### src/rtl/mux_stim_sequencer.sv
// Buffered vector replay source for the MUX2 netlist.
// Drives {S,B,A}, holds each vector HOLD+1 cycles and checks Y.
module mux_stim_sequencer #(
  parameter int DEPTH  = 8,
  parameter int HOLD_W = 4
) (
  input  logic              CLK,
  input  logic              RST,
  input  logic              LOAD_VALID,
  output logic              LOAD_READY,
  input  logic [2:0]        LOAD_VEC,
  input  logic              LOAD_EXP,
  input  logic              START,
  input  logic [HOLD_W-1:0] HOLD,
  output logic              A,
  output logic              B,
  output logic              S,
  input  logic              Y,
  output logic              BUSY,
  output logic              DONE,
  output logic              MISMATCH,
  output logic [7:0]        ERR_CNT
);

  localparam int PW = $clog2(DEPTH);
  localparam logic [PW:0] DEPTH_C = (PW+1)'(DEPTH);

  localparam logic [1:0] ST_IDLE   = 2'd0;
  localparam logic [1:0] ST_DRIVE  = 2'd1;
  localparam logic [1:0] ST_FINISH = 2'd2;

  logic [1:0]        state;
  logic [PW:0]       count;
  logic [PW-1:0]     rd_ptr;
  logic [HOLD_W-1:0] hold_cnt;
  logic [HOLD_W-1:0] hold_reg;
  logic [2:0]        sba;
  logic              mm_q;
  logic [7:0]        err_q;
  logic [3:0]        mem [DEPTH];

  logic              load_hs;
  logic [PW:0]       count_nxt;
  logic [PW:0]       last_idx;
  logic [PW-1:0]     nxt_ptr;
  logic [2:0]        first_vec;
  logic [3:0]        cur;
  logic              last;

  assign LOAD_READY = (state == ST_IDLE) && (count < DEPTH_C);
  assign load_hs    = LOAD_VALID && LOAD_READY;
  assign count_nxt  = count + {{PW{1'b0}}, load_hs};
  assign last_idx   = count - (PW+1)'(1);
  assign nxt_ptr    = rd_ptr + PW'(1);
  assign cur        = mem[rd_ptr];
  assign last       = ({1'b0, rd_ptr} == last_idx);

  // Entry 0 may be written on the same edge that starts the run.
  assign first_vec = (count == '0) ? LOAD_VEC : mem[0][3:1];

  always_ff @(posedge CLK) begin
    if (load_hs) begin
      mem[count[PW-1:0]] <= {LOAD_VEC, LOAD_EXP};
    end
  end

  always_ff @(posedge CLK) begin
    if (RST) begin
      state    <= ST_IDLE;
      count    <= '0;
      rd_ptr   <= '0;
      hold_cnt <= '0;
      hold_reg <= '0;
      sba      <= '0;
      mm_q     <= 1'b0;
      err_q    <= '0;
    end else begin
      mm_q <= 1'b0;
      case (state)
        ST_IDLE: begin
          count <= count_nxt;
          if (START) begin
            err_q    <= '0;
            hold_reg <= HOLD;
            if (count_nxt != '0) begin
              state    <= ST_DRIVE;
              rd_ptr   <= '0;
              sba      <= first_vec;
              hold_cnt <= HOLD;
            end else begin
              state <= ST_FINISH;
            end
          end
        end
        ST_DRIVE: begin
          if (hold_cnt != '0) begin
            hold_cnt <= hold_cnt - HOLD_W'(1);
          end else begin
            if (Y != cur[0]) begin
              mm_q <= 1'b1;
              if (err_q != 8'hFF) begin
                err_q <= err_q + 8'd1;
              end
            end
            if (last) begin
              state <= ST_FINISH;
            end else begin
              rd_ptr   <= nxt_ptr;
              sba      <= mem[nxt_ptr][3:1];
              hold_cnt <= hold_reg;
            end
          end
        end
        ST_FINISH: begin
          state <= ST_IDLE;
          count <= '0;
        end
        default: begin
          state <= ST_IDLE;
        end
      endcase
    end
  end

  assign {S, B, A} = sba;
  assign BUSY      = (state != ST_IDLE);
  assign DONE      = (state == ST_FINISH);
  assign MISMATCH  = mm_q;
  assign ERR_CNT   = err_q;

endmodule

### config.mk
export PLATFORM = asap7
export DESIGN_NAME = mux_stim_sequencer
export DESIGN_NICKNAME = d
export VERILOG_FILES = /design/src/rtl/mux_stim_sequencer.sv
export SDC_FILE = /design/constraint.sdc
export NUM_CORES = 1
export LEC_CHECK = 0
export ABC_CLOCK_PERIOD_IN_PS = 680
export BUFFER_PORTS_ARGS = -buffer_cell BUFx2_ASAP7_75t_R
export CELL_PAD_IN_SITES_DETAIL_PLACEMENT = 0
export CELL_PAD_IN_SITES_GLOBAL_PLACEMENT = 1
export CORE_UTILIZATION = 48
export CORNER = WC
export CTS_CLUSTER_DIAMETER = 40
export DETAILED_ROUTE_END_ITERATION = 6
export HOLD_SLACK_MARGIN = 2.0
export PLACE_DENSITY = 0.85
export SETUP_SLACK_MARGIN = 40.0
export SYNTH_ARGS = -nofsm -noshare
export SYNTH_HDL_FRONTEND = slang
export SYNTH_SLANG_ARGS = --single-unit
export TNS_END_PERCENT = 20
### constraint.sdc
# times in ps, capacitances in fF
create_clock -name CLK -period 680 [get_ports CLK]
set_clock_uncertainty 15 [all_clocks]
set_input_delay 204 -clock CLK [delete_from_list [all_inputs] [get_ports CLK]]
set_output_delay 204 -clock CLK [all_outputs]
set_load 10 [all_outputs]
== Word level (Yosys, flattened, before mapping) ==
Memory sizes are Yosys's and may differ from the RTL's. A register that Yosys moved wholly into a read port is not among the register bits.
Cells that the tools add are included.
Widths: inputs -> output; s select.

* Reduce and logical (&&, ||, !) cells: 15
* $lt $le $gt $ge: 1
* Bitwise operators: 1
* Equality and inequality tests: 13
* Add/sub/neg operators: 5
* Muxes and demuxes: 32

{| class="wikitable"
|+ Operators with widths
! kind !! count
|-
| $mux 3 || 11
|-
| $mux 8 || 4
|-
| $mux 4 || 4
|-
| $pmux 4 s2 || 2
|-
| $pmux 8 s2 || 1
|-
| $ne 2x2->1 const B || 6
|-
| $pmux 3 s2 || 2
|-
| $reduce_and 5->1 || 2
|-
| $add 8x1->8 const B || 1
|-
| $mux 2 || 4
|-
| $ne 8x8->1 const B || 1
|-
| $reduce_bool 4->1 || 2
|-
| $sub 4x1->4 const B || 2
|-
| $reduce_bool 2->1 || 3
|-
| $add 4x1->4 || 1
|-
| $eq 3x4->1 || 1
|-
| $logic_not 4->1 || 1
|-
| $lt 4x4->1 const B || 1
|-
| $pmux 2 s2 || 1
|-
| $reduce_and 4->1 || 1
|-
| $add 3x1->3 const B || 1
|-
| $mux 1 || 3
|-
| $ne 3x3->1 const B || 1
|-
| $reduce_and 3->1 || 1
|-
| other kinds (9) || 10
|}

* Flip-flop bits (word level): 29
* Word-level logic and storage cells: 76
* Output and inout bits: 15
* Input port bits: 13
* Memories kept: 1
* RAM bits: 32

{| class="wikitable"
|+ Memory list
! name !! depth !! width !! rd ports !! clocked after Yosys merged registers in !! wr ports !! RTL line !! text
|-
| mem || 8 || 4 || 3 || 1 || 1 || 40 || <nowiki>logic [3:0] mem [DEPTH];</nowiki>
|}

== Logic depth before layout (Yosys ltp) ==
Gate-level depths: netlist (run 1).

* Depth after elaboration: 10
* Gate-level depth with buffers: 11
* Depth with buffers taken out: 7

== Worst setup path before layout (run 1) ==
Ideal clock, no wire load.

* Path type: in2reg
* Start: input LOAD_VALID
* End: register hold_cnt[0]
* Stages: 10
* Library setup time: 27.3 ps
* Slack: 125.9 ps
* Arrival time: 511.8 ps
* Path buffers: 3
* Required time: 637.7 ps
* Path through: INVx1 > OR3x1 > BUFx6f > AND4x1 > OR3x1 > AO21x1 > BUFx6f > NAND2x1 > OA211x2 > BUFx3

* Word-level cells in the longest chain between the ends: 5

{| class="wikitable"
|+ Ends and longest elaborated chain
! what !! RTL line !! text
|-
| start: declaration || 9 || <nowiki>input logic LOAD_VALID,</nowiki>
|-
| $logic_and 1x1->1 || 51 || <nowiki>assign load_hs = LOAD_VALID && LOAD_READY;</nowiki>
|-
| $add 4x1->4 || 52 || <nowiki>assign count_nxt = count + {{PW{1'b0}}, load_hs};</nowiki>
|-
| $reduce_bool 4->1 || 85 || <nowiki>if (count_nxt != '0) begin</nowiki>
|-
| $ne 2x1->1 (no source line) || n/a ||
|-
| $reduce_and 4->1 (no source line) || n/a ||
|-
| end signal: assignment || 97 || <nowiki>hold_cnt <= hold_cnt - HOLD_W'(1);</nowiki>
|-
| end signal: assignment || 110 || <nowiki>hold_cnt <= hold_reg;</nowiki>
|-
| end: declaration || 35 || <nowiki>logic [HOLD_W-1:0] hold_cnt;</nowiki>
|}

Every way passes these cells.
A chain may end at the register's enable or synchronous reset.

== Worst setup path in the final report (run 1) ==
* Start: register state[1]
* End: output DONE

* Word-level cells in the longest chain between the ends: 1

{| class="wikitable"
|+ Ends and longest elaborated chain
! what !! RTL line !! text
|-
| start: declaration || 32 || <nowiki>logic [1:0] state;</nowiki>
|-
| start signal: assignment || 69 || <nowiki>state <= ST_IDLE;</nowiki>
|-
| start signal: assignment || 86 || <nowiki>state <= ST_DRIVE;</nowiki>
|-
| start signal: assignment || 91 || <nowiki>state <= ST_FINISH;</nowiki>
|-
| $eq 2x2->1 || 127 || <nowiki>assign DONE = (state == ST_FINISH);</nowiki>
|-
| end: declaration || 20 || <nowiki>output logic DONE,</nowiki>
|}

Every way passes these cells.

==> key figures, run 1 <==
Logic synthesis
  – Synth Register Bits: 64
  – Cell count after synthesis: between 400 and 500
  – Top post-synthesis cells by area: DFFHQNx1 37%, NAND2x1 7.5%, AO21x1 6.2%
  – Syn avg cell area: ~0.12 µm²
  – Library cells used by synthesis: 35
  – Syn Nets: 429
  – Sequential area share after synthesis: 36.6%
  – Ys flop type: DFFHQNx1
  – Post-synth top area share: 36.6%
  – Fraction of registers with async set/reset: 0%
  – Synthesized area: 51.0 µm²
  – Most area-hungry cell type in the Yosys netlist: DFFHQNx1
  – Ys Warns: 1

Finish
  – N_diodes: 0
  – Layout area overhead: 5.83%
  – Share of cells above drive strength 1: between 30% and 40%
  – Final Cell Area: 54.0 µm²
  – Post-Layout Cell Count: 500
  – Fin nets: between 400 and 500
  – Max reg flops: 32

Flow run
  – Max_cap viols: 0

Detailed routing
  – Drt wl/cell: 1.78 µm
  – Vias per cell: 6.76
  – DR iter-0 viols: 80
  – Detailed-router iteration count before antenna repair: 2
  – Total wire length: 890 µm
  – Antenna-violating nets left: 0
  – Vias: 3,380
  – DRC Markers: 0

Global route
  – GR peak layer: M2
  – Grt M2 use: 18.2%
  – Vias in the first global route: 3,071
  – First-pass GRT wire length: between 1000 and 1500 µm
  – Global route overflow: 0
  – Total track usage: 7.54%
  – M4 Track Usage GR: under 10%
  – GR Util M3: around 14%
  – Largest net degree at the start of global routing: 20

Timing
  – Fin crit period: approximately 600 ps
  – Hold Vio Cnt, Final: 0
  – Final TNS setup: 0 ps
  – Fin. max-slew vios: 0
  – RSZ-0062 raised after global routing: false
  – Setup Viol. Count Final: 0
  – Worst slew pin tran: 151 ps
  – Fin crit share: 89.9%
  – Fmax: 1640 MHz
  – Max-Slew Margin vs Limit: a little over half

Floorplanning
  – Die Y-Extent: 12.3 µm
  – Rows: 37
  – Die ar.: roughly 150 µm²
  – IO Count: 28
  – Die W: 12.3 µm
  – Core area: a little over 100 µm²
  – Initial Util: 49.8%

Min path
  – Hold_sp: mem[2][3]$_DFFE_PP_
  – Hold path depth: 1
  – Min-Delay Path Class: flip-flop to flip-flop
  – Hold Path End: mem[2][3]$_DFFE_PP_

Power and ir drop
  – Seq pwr share: 45.6%
  – Maximum VDD drop: 0.00201 V
  – Sw Pwr: between 0.1 and 0.15 mW
  – Sw frac: 33.5%
  – Internal Power: 0.198 mW
  – Comb pwr share: 35.4%
  – Cell area power density: between 5000 and 6000 mW/mm²
  – Leakage: 635 nW
  – Clk pwr share: 19.0%

Clock tree
  – H-tree levels: 3
  – Cts bufs inserted: 9
  – Clock-pin transition on the worst setup and hold timing paths: 48 ps
  – Buffer type at the clock tree root: BUFx2
  – CTS tree: built
  – Post-CTS setup buffers: 0
  – Clock latency on the worst-skew pair: 94 ps
  – Clk sinks: 64
  – Hold-fix buffers, CTS: 0
  – Max clock buf depth: 2

Setup path
  – R2R Setup Slk: between 100 and 150 ps
  – Sequence of cells on the critical path: INVx1 > AND2x2 > BUFx2
  – R2R cell count: 7
  – Reg-to-Reg End: hold_cnt[3]$_SDFFE_PP0P_
  – CP max stage cell: DFFHQNx2
  – CP max stage delay: 139 ps
  – Crit end category: output port
  – Startpoint types: flip-flop
  – FF-to-FF Start: rd_ptr[0]$_SDFFE_PP0P_
  – CP Data Arrival Time: 393 ps
  – Crit-path max FO: 11
  – Worst Path Required: 461 ps
  – CP Class: flip-flop to output port

Placed design
  – Hpwl dp: 646 µm
  – Dpl cell area: between 50 and 60 µm²
  – Count of buffers from port buffering: 27
  – Routability cong.: around 0.56
  – Placed cells: 485

Status
  – Outcome: completed
-- per-stage QoR --
step / hold slack, ps / utilization, % / worst slack, ps / power, mW
after CTS: 64.0 / 52.6 / 47.7 / 0.300
after floorplan: 60.2 / - / 126 / 0.240
after global routing: 66.1 / 52.7 / 47.0 / 0.310
final: 62.6 / 52.7 / 68.4 / 0.299
after global placement: 62.9 / 51.2 / 88.5 / 0.245
after detailed placement: 64.3 / 51.2 / 82.8 / 0.246
-- critical path: cells and delay by family, from the launching register on --
family                 cells  cell delay, ps
flip-flops                 1             139
AND/OR/NAND/NOR            1              43
buffers and inverters      2             114
-- logic make-up after synthesis --
family | after synthesis | synth area share [%]
AND/OR/NAND/NOR | 158 | 28.3
AO/OA/AOI/OAI | 112 | 24.3
buffers and inverters | 77 | 9.26
flip-flops | 64 | 36.6
XOR/XNOR | 5 | 1.60
-- power groups by stage --
stage	Clock (mW)	Sequential (mW)	Combinational (mW)
global route	0.0610	0.138	0.112
global placement	0	0.140	0.105
CTS	0.0577	0.136	0.106
detailed placement	0	0.140	0.106
floorplan	0	0.136	0.104
finish	0.0570	0.136	0.106
-- layout make-up --
cell class	count	area, µm²
Timing Repair Buffer	31	2.26
Fill cell	549	48.5
Clock inverter	2	0.146
Tap cell	74	2.16
Inverter	41	1.81
Sequential cell	64	18.7
Clock buffer	13	1.31
Multi-Input combinational cell	275	27.6
-- placed cells by master, fill, tap and decap left out, drive strengths merged, types with 2 or more instances in the layout --
cell type,n
OAI22,4
OA21,27
AO21,36
NAND2,45
AND3,18
AND2,14
OR3,26
XNOR2,5
OR4,2
AOI211,4
AND4,6
INV,43
BUF,44
AND5,2
NOR2,32
NAND3,2
OAI21,3
OA22,5
OR2,9
DFFHQN,64
AOI21,8
OA211,22
-- layer usage --
layer / wire (µm) / share of wire (%)
M3: 409 / 46
M4: 56 / 6.3
M5: 25 / 2.8
M7: 0 / 0
M2: 398 / 45
M6: 0 / 0
-- Yosys cell counts (2+ instances only) --
| cell | count |
|---|---|
| BUFx6f | 3 |
| AND2x2 | 14 |
| OR3x1 | 25 |
| BUFx2 | 28 |
| OAI21x1 | 3 |
| AOI211x1 | 4 |
| AOI21x1 | 8 |
| AND3x1 | 18 |
| AO21x1 | 36 |
| XNOR2x2 | 4 |
| BUFx3 | 5 |
| DFFHQNx1 | 64 |
| NAND3x1 | 2 |
| OAI22x1 | 4 |
| NOR2x1 | 32 |
| OA21x2 | 27 |
| OA211x2 | 22 |
| OA22x2 | 5 |
| NAND2x1 | 44 |
| OR2x4 | 3 |
| AND5x1 | 2 |
| AND4x1 | 6 |
| OR2x2 | 6 |
| INVx1 | 40 |
-- repair_timing --
item / 4_1_cts / 5_1_grt
hold endpoints to repair: 0 / 0
gates resized for setup: 0 / 1
endpoints found under the setup margin: 0 / 1
-- how the worst max path moves through the flow --
stage / startpoint / end / slack [ps] / depth (start not counted)
finish: state[1]$_SDFFE_PP0P_ / DONE / 68 / 3
global route: state[1]$_SDFFE_PP0P_ / DONE / 47 / 3
CTS: state[1]$_SDFFE_PP0P_ / DONE / 48 / 3
detailed placement: LOAD_VALID / hold_cnt[3]$_SDFFE_PP0P_ / 83 / 8
global placement: LOAD_VALID / hold_cnt[3]$_SDFFE_PP0P_ / 89 / 8
floorplan: LOAD_VALID / hold_cnt[0]$_SDFFE_PP0P_ / 126 / 10
Power figures use the tool's default switching activity.
==> inputs of run 2 (changes only) <==
--- a/config.mk
+++ b/config.mk
@@ -12,10 +12,12 @@
 export CORE_UTILIZATION = 48
 export CORNER = WC
 export CTS_CLUSTER_DIAMETER = 40
+export CTS_CLUSTER_SIZE = 28
 export DETAILED_ROUTE_END_ITERATION = 6
 export HOLD_SLACK_MARGIN = 2.0
 export PLACE_DENSITY = 0.85
 export SETUP_SLACK_MARGIN = 40.0
+export SLEW_MARGIN = 30
 export SYNTH_ARGS = -nofsm -noshare
 export SYNTH_HDL_FRONTEND = slang
 export SYNTH_SLANG_ARGS = --single-unit
==> constraint.sdc (replaced) <==
# times in ps, capacitances in fF
create_clock -name CLK -period 680 [get_ports CLK]
set_clock_uncertainty 15 [all_clocks]
set_input_delay 68 -clock CLK [delete_from_list [all_inputs] [get_ports CLK]]
set_output_delay 68 -clock CLK [all_outputs]
set_load 10 [all_outputs]
==> run 2 against run 1 <==
  * First-iteration DRC count decreased by 56%
  * Hold slack got worse by 49 ps
  * Sequential cell count unchanged
  * Maximum frequency up 7.3%
  * Register-to-register slack got worse by 33 ps
  * Total power rose by 4.3%
  * Die area is the same
  * Critical path type is now flip-flop to flip-flop
  * Largest power group unchanged
  * Highest routed layer unchanged
==> key figures, run 2 (synthesis gave the netlist of run 1 again) <==
Status
  – Outcome: completed

Setup path
  – CP Data Arrival Time: 633 ps (+240 ps)
  – Crit end category: flip-flop
  – Startpoint types: flip-flop
  – Cell mode on critical path: AOI21x1
  – CP delay by family, top: simple AND/OR/NAND/NOR gates
  – Crit path buf inv count: 1 (-1)
  – Worst Path Required: 743 ps (+282 ps)
  – CP Class: flip-flop to flip-flop
  – CP max stage cell: DFFHQNx1
  – Sequence of cells on the critical path: INVx1 > AND2x2 > AOI21x1 > OR2x2 > AOI21x1 > AND5x1 > AO21x1
  – CP max stage delay: 132 ps (-7 ps)
  – Crit-path max FO: 17 (+6)

Finish
  – Layout area overhead: 7.60%
  – N_diodes: 0 (unchanged)
  – Fin nets: 442 (+1.6%)
  – Max reg flops: 32 (unchanged)
  – Share of cells above drive strength 1: 32.5% (+1.0 points)
  – Most frequent cells in the layout: 64 x DFFHQNx1, 48 x BUFx2, 44 x NAND2x1
  – Most common cell after layout, fill and taps aside: DFFHQNx1
  – Final Cell Area: 54.9 µm² (+1.7%)
  – # fillers: 567 (+3.3%)
  – Post-Layout Cell Count: 508 (+1.6%)

Clock tree
  – Post-CTS setup buffers: 0 (unchanged)
  – CTS resizes: 0 (unchanged)
  – Buffer type at the clock tree root: BUFx2
  – Clk sinks: 64 (unchanged)
  – Clock latency on the worst-skew pair: 102 ps (+8 ps)
  – H-tree levels: 3 (unchanged)
  – Cts bufs inserted: 9 (unchanged)
  – Max clock buf depth: 2 (unchanged)
  – CTS tree: built
  – Clock-pin transition on the worst setup and hold timing paths: 54 ps (+6 ps)

Detailed routing
  – Total wire length: 918 µm (+3.1%)
  – Vias per cell: 6.86 (+1.5%)
  – Vias: 3,485 (+3.1%)
  – M4 wire len: 71 µm (+27%)
  – M2 WL: 384 µm (-3.5%)
  – Detailed-router iteration count before antenna repair: 4 (+2)
  – DR iter-0 viols: 35 (-56%)
  – DRC Markers: 0 (unchanged)
  – Wire length on M3: 438 µm (+7.1%)
  – Antenna-violating nets left: 0 (unchanged)
  – Drt wl/cell: 1.81 µm (+1.5%)

Timing
  – Worst slew pin tran: 148 ps (-3.55 ps)
  – Fin worst setup slack: 110 ps (+41.8 ps)
  – Max-Slew Margin vs Limit: 53.8% (+1.1 points)
  – Fin crit period: 570 ps (-41.8 ps)
  – Final TNS setup: 0 ps (unchanged)
  – Fin. max-slew vios: 0 (unchanged)
  – Fin crit share: 83.8% (-6.1 points)
  – Fmax: 1760 MHz (+7.3%)
  – Setup Viol. Count Final: 0 (unchanged)
  – RSZ-0062 raised after global routing: false
  – Hold Vio Cnt, Final: 0 (unchanged)

Placed design
  – Dpl cell area: 52.4 µm² (-0.28%)
  – Routability cong.: 0.534 (-3.9%)
  – Setup WS pre-CTS: 121 ps (+38.5 ps)
  – Placed cells: 483 (-0.41%)
  – Hpwl dp: 660 µm (+2.1%)
  – Count of buffers from port buffering: 27 (unchanged)

Floorplanning
  – Initial Util: 49.8% (unchanged)
  – Die Y-Extent: 12.3 µm (unchanged)
  – Die W: 12.3 µm (unchanged)
  – Die ar.: 151 µm² (unchanged)
  – IO Count: 28 (unchanged)
  – Core area: 102 µm² (unchanged)
  – Rows: 37 (unchanged)

Global route
  – Largest net degree at the start of global routing: 21 (+5.0%)
  – Global route overflow: 0 (unchanged)
  – Vias in the first global route: 3,197 (+4.1%)
  – Total track usage: 7.73% (+0.19 points)
  – First-pass GRT wire length: 1480 µm (+1.2%)

Power and ir drop
  – Leakage: 650 nW (+2.4%)
  – Maximum VDD drop: 0.00245 V (+22%)
  – Cell area power density: 5690 mW/mm² (+2.6%)

Min path
  – Min-Delay Path Class: primary input to flip-flop

Flow run
  – Max_cap viols: 0 (unchanged)
## run 2: changes by cell type in the layout (fill, tap and decap cells not counted), sizes merged
cell	delta
BUF	+8
## run 2: final timing paths
kind	slack, ps	from	cells after the start	endpoint
setup / recovery	110	state[0]$_SDFFE_PP0P_	7	rd_ptr[1]$_SDFFE_PP0P_
setup reg to reg	110	state[0]$_SDFFE_PP0P_	7	rd_ptr[1]$_SDFFE_PP0P_
hold / removal	14	RST	2	hold_cnt[3]$_SDFFE_PP0P_
hold reg to reg	63	mem[2][3]$_DFFE_PP_	1	mem[2][3]$_DFFE_PP_
## run 2: through the flow
stage | hold WS [ps] | utilization (%) | power (mW)
after floorplan | 60.2 | - | 0.240
after global placement | 62.3 | 51.1 | 0.245
after CTS | 7.64 | 53.5 | 0.313
after detailed placement | 63.9 | 51.1 | 0.246
final | 13.7 | 53.5 | 0.312
after global routing | 8.81 | 53.5 | 0.322
## run 2: per-layer routing
layer  global-route usage [%]  share of wire [%]  vias up
M1                          -                  -     1422
M2                       17.3                 42     1869
M3                       15.0                 48      162
M4                       3.16                7.7       32
M5                       2.45                2.6        0
M6                          0                  0        0
M7                          0                  0        -
## run 2: worst reg2reg max path, delay by kind of cell, from the launching register on
family | cells | stage delay [ps]
simple gates | 3 | 208
flops | 1 | 132
compound gates | 3 | 116
buf+inv | 1 | 75
## run 2: power by group
group          total, mW  internal (mW)  switching (mW)
registers          0.136          0.119          0.0167
clock network     0.0688         0.0359          0.0329
logic              0.107         0.0531          0.0537
## run 2: timing repair
action / 4_1_cts / 5_1_grt
hold buffers: 8 / 1
endpoints found under the setup margin: 0 / 0
hold endpoints to repair: 37 / 1
## run 2: area by class of cell
| cell class | count | area, µm² | area share (%) |
|---|---|---|---|
| Sequential cell | 64 | 18.7 | 34.0 |
| Inverter | 41 | 1.81 | 3.29 |
| Timing Repair Buffer | 38 | 2.77 | 5.05 |
| Tap cell | 74 | 2.16 | 3.93 |
| Multi-Input combinational cell | 275 | 27.6 | 50.3 |
| Clock inverter | 2 | 0.175 | 0.319 |
| Clock buffer | 14 | 1.69 | 3.08 |
==> inputs of run 3 (changes only) <==
--- a/config.mk
+++ b/config.mk
@@ -5,7 +5,7 @@
 export SDC_FILE = /design/constraint.sdc
 export NUM_CORES = 1
 export LEC_CHECK = 0
-export ABC_CLOCK_PERIOD_IN_PS = 680
+export ABC_CLOCK_PERIOD_IN_PS = 600
 export BUFFER_PORTS_ARGS = -buffer_cell BUFx2_ASAP7_75t_R
 export CELL_PAD_IN_SITES_DETAIL_PLACEMENT = 0
 export CELL_PAD_IN_SITES_GLOBAL_PLACEMENT = 1
==> constraint.sdc (replaced) <==
# times in ps, capacitances in fF
create_clock -name CLK -period 600 [get_ports CLK]
set_clock_uncertainty 15 [all_clocks]
set_input_delay 60 -clock CLK [delete_from_list [all_inputs] [get_ports CLK]]
set_output_delay 60 -clock CLK [all_outputs]
set_load 10 [all_outputs]
==> run 3 against run 2 <==
  * Global-route usage is 0.23 points lower
  * Combinational power is 15% higher
  * Routed wire length is 2.3% lower
  * Sequential cell count stayed put
  * Final area is 0.13% higher
  * Non-clock buffer count is 4 higher
  * Register-to-register slack worse by 40 ps
  * Largest cell class unchanged
  * Die area stayed put
  * Critical path depth stayed put
==> key figures, run 3 (synthesis gave the netlist of run 1 again) <==
Finish
  – Final Cell Area: 55.0 µm² (+0.13%)
  – N_diodes: 0 (unchanged)
  – Share of cells above drive strength 1: 33.1% (+0.62 points)
  – Most frequent cells in the layout: 64 x DFFHQNx1, 51 x BUFx2, 44 x NAND2x1
  – # fillers: 560 (-1.2%)
  – Fin nets: 446 (+0.90%)
  – Most common cell after layout, fill and taps aside: DFFHQNx1
  – Layout area overhead: 7.75%
  – Max reg flops: 32 (unchanged)

Global route
  – Vias in the first global route: 3,193 (-0.13%)
  – Largest net degree at the start of global routing: 21 (unchanged)
  – Global route overflow: 0 (unchanged)
  – First-pass GRT wire length: 1470 µm (-0.81%)
  – Total track usage: 7.50% (-0.23 points)

Timing
  – Fin crit period: 530 ps (-40.1 ps)
  – RSZ-0062 raised after global routing: false
  – Fmax: 1890 MHz (+7.6%)
  – Setup Viol. Count Final: 0 (unchanged)
  – Max-Slew Margin vs Limit: 53.7% (-0.094 points)
  – Fin crit share: 88.3% (+4.5 points)
  – Worst slew pin tran: 148 ps (+0.301 ps)
  – Final TNS setup: 0 ps (unchanged)
  – Fin. max-slew vios: 0 (unchanged)
  – Hold Vio Cnt, Final: 0 (unchanged)

Setup path
  – Startpoint types: flip-flop
  – R2R Setup Slk: 70 ps (-40 ps)
  – CP Data Arrival Time: 593 ps (-40 ps)
  – Crit end category: flip-flop
  – CP Class: flip-flop to flip-flop
  – Worst Path Required: 664 ps (-79 ps)
  – Crit-path max FO: 10 (-7)

Detailed routing
  – DR iter-0 viols: 39 (+11%)
  – M2 WL: 395 µm (+2.9%)
  – Wire length on M3: 428 µm (-2.3%)
  – Detailed-router iteration count before antenna repair: 4 (unchanged)
  – Vias: 3,486 (+0.029%)
  – Vias per cell: 6.81 (-0.75%)
  – M4 wire len: 54 µm (-24%)
  – Total wire length: 897 µm (-2.3%)
  – Top layer in use: M5
  – Antenna-violating nets left: 0 (unchanged)
  – DRC Markers: 0 (unchanged)
  – Drt wl/cell: 1.75 µm (-3.1%)

Flow run
  – Max_cap viols: 0 (unchanged)

Status
  – Outcome: completed

Clock tree
  – Buffer type at the clock tree root: BUFx2
  – Clock latency on the worst-skew pair: 95 ps (-7 ps)
  – H-tree levels: 3 (unchanged)
  – Post-CTS setup buffers: 0 (unchanged)
  – Clock-pin transition on the worst setup and hold timing paths: 56 ps (+2 ps)
  – Clk sinks: 64 (unchanged)
  – CTS resizes: 0 (unchanged)
  – CTS tree: built
  – Cts bufs inserted: 9 (unchanged)
  – Max clock buf depth: 2 (unchanged)

Placed design
  – Dpl cell area: 52.6 µm² (+0.56%)
  – Hpwl dp: 651 µm (-1.3%)
  – Routability cong.: 0.524 (-1.9%)
  – Count of buffers from port buffering: 27 (unchanged)

Floorplanning
  – Die W: 12.3 µm (unchanged)
  – Die ar.: 151 µm² (unchanged)
  – Die Y-Extent: 12.3 µm (unchanged)
  – Rows: 37 (unchanged)
  – Initial Util: 49.8% (unchanged)
  – Core area: 102 µm² (unchanged)
  – IO Count: 28 (unchanged)

Power and ir drop
  – Cell area power density: 6300 mW/mm² (+11%)
  – Maximum VDD drop: 0.00269 V (+9.7%)
  – Leakage: 651 nW (about the same)

Min path
  – Min-Delay Path Class: primary input to flip-flop
==> run 3: cell count changes in the layout (fill, tap and decap cells not counted) <==
| cell | change |
|---|---|
| BUFx10 | -2 |
| INVx3 | +2 |
| BUFx2 | +3 |
| INVx6 | +1 |
==> run 3: critical path, stage by stage, from the launching register on <==
cell      delay [ps]
DFFHQNx1         138
NAND2x2           31
OR3x1             79
AND4x1            49
OR3x1             47
AO21x1            71
OR3x1             63
AOI21x1           19
==> run 3: where the power goes <==
part,switching (mW),internal (mW),leakage (nW)
Sequential,0.0178,0.135,187
Combinational,0.0618,0.0609,436
Clock,0.0390,0.0309,27.3
Total,0.119,0.227,651
==> run 3: metrics by stage <==
| stage | worst slack [ps] | std cells | power (mW) | utilization, % | hold WS [ps] |
|---|---|---|---|---|---|
| floorplan | 100 | 416 | 0.272 | - | 57.7 |
| global placement | 91.8 | 487 | 0.279 | 51.4 | 64.5 |
| detailed placement | 77.2 | 487 | 0.280 | 51.4 | 65.5 |
| CTS | 73.4 | 512 | 0.347 | 53.6 | 7.83 |
| global route | 51.5 | 512 | 0.359 | 53.6 | 6.31 |
| finish | 70.3 | 512 | 0.346 | 53.6 | 12.7 |
==> run 3: what timing repair did <==
| action | in CTS | in global routing |
|---|---|---|
| endpoints found under the setup margin | 0 | 0 |
| hold buffers | 9 | 0 |
| endpoints found under the hold margin | 39 | 0 |
==> run 3: layer usage <==
| layer | GRT usage, % | up-vias |
|---|---|---|
| M1 | - | 1430 |
| M2 | 17.8 | 1906 |
| M3 | 14.6 | 127 |
| M4 | 1.99 | 23 |
| M5 | 2.23 | 0 |
| M6 | 0 | 0 |
| M7 | 0 | - |
==> run 3: area by class of cell <==
type | count | area, µm² | share of cell area [%]
clock inverter | 5 | 0.437 | 0.796
tap | 74 | 2.16 | 3.93
sequential | 64 | 18.7 | 34.0
inverter | 41 | 1.81 | 3.29
multi-input combinational | 275 | 27.6 | 50.3
timing repair buffer | 42 | 3.06 | 5.57
clock buffer | 11 | 1.21 | 2.20
==> run 3: path summary, 6_finish.rpt <==
path | from | end | depth (start not counted)
setup / recovery | state[0]$_SDFFE_PP0P_ | hold_cnt[2]$_SDFFE_PP0P_ | 7
hold / removal | RST | hold_cnt[3]$_SDFFE_PP0P_ | 2
setup reg to reg | state[0]$_SDFFE_PP0P_ | hold_cnt[2]$_SDFFE_PP0P_ | 7
hold reg to reg | mem[2][3]$_DFFE_PP_ | mem[2][3]$_DFFE_PP_ | 1
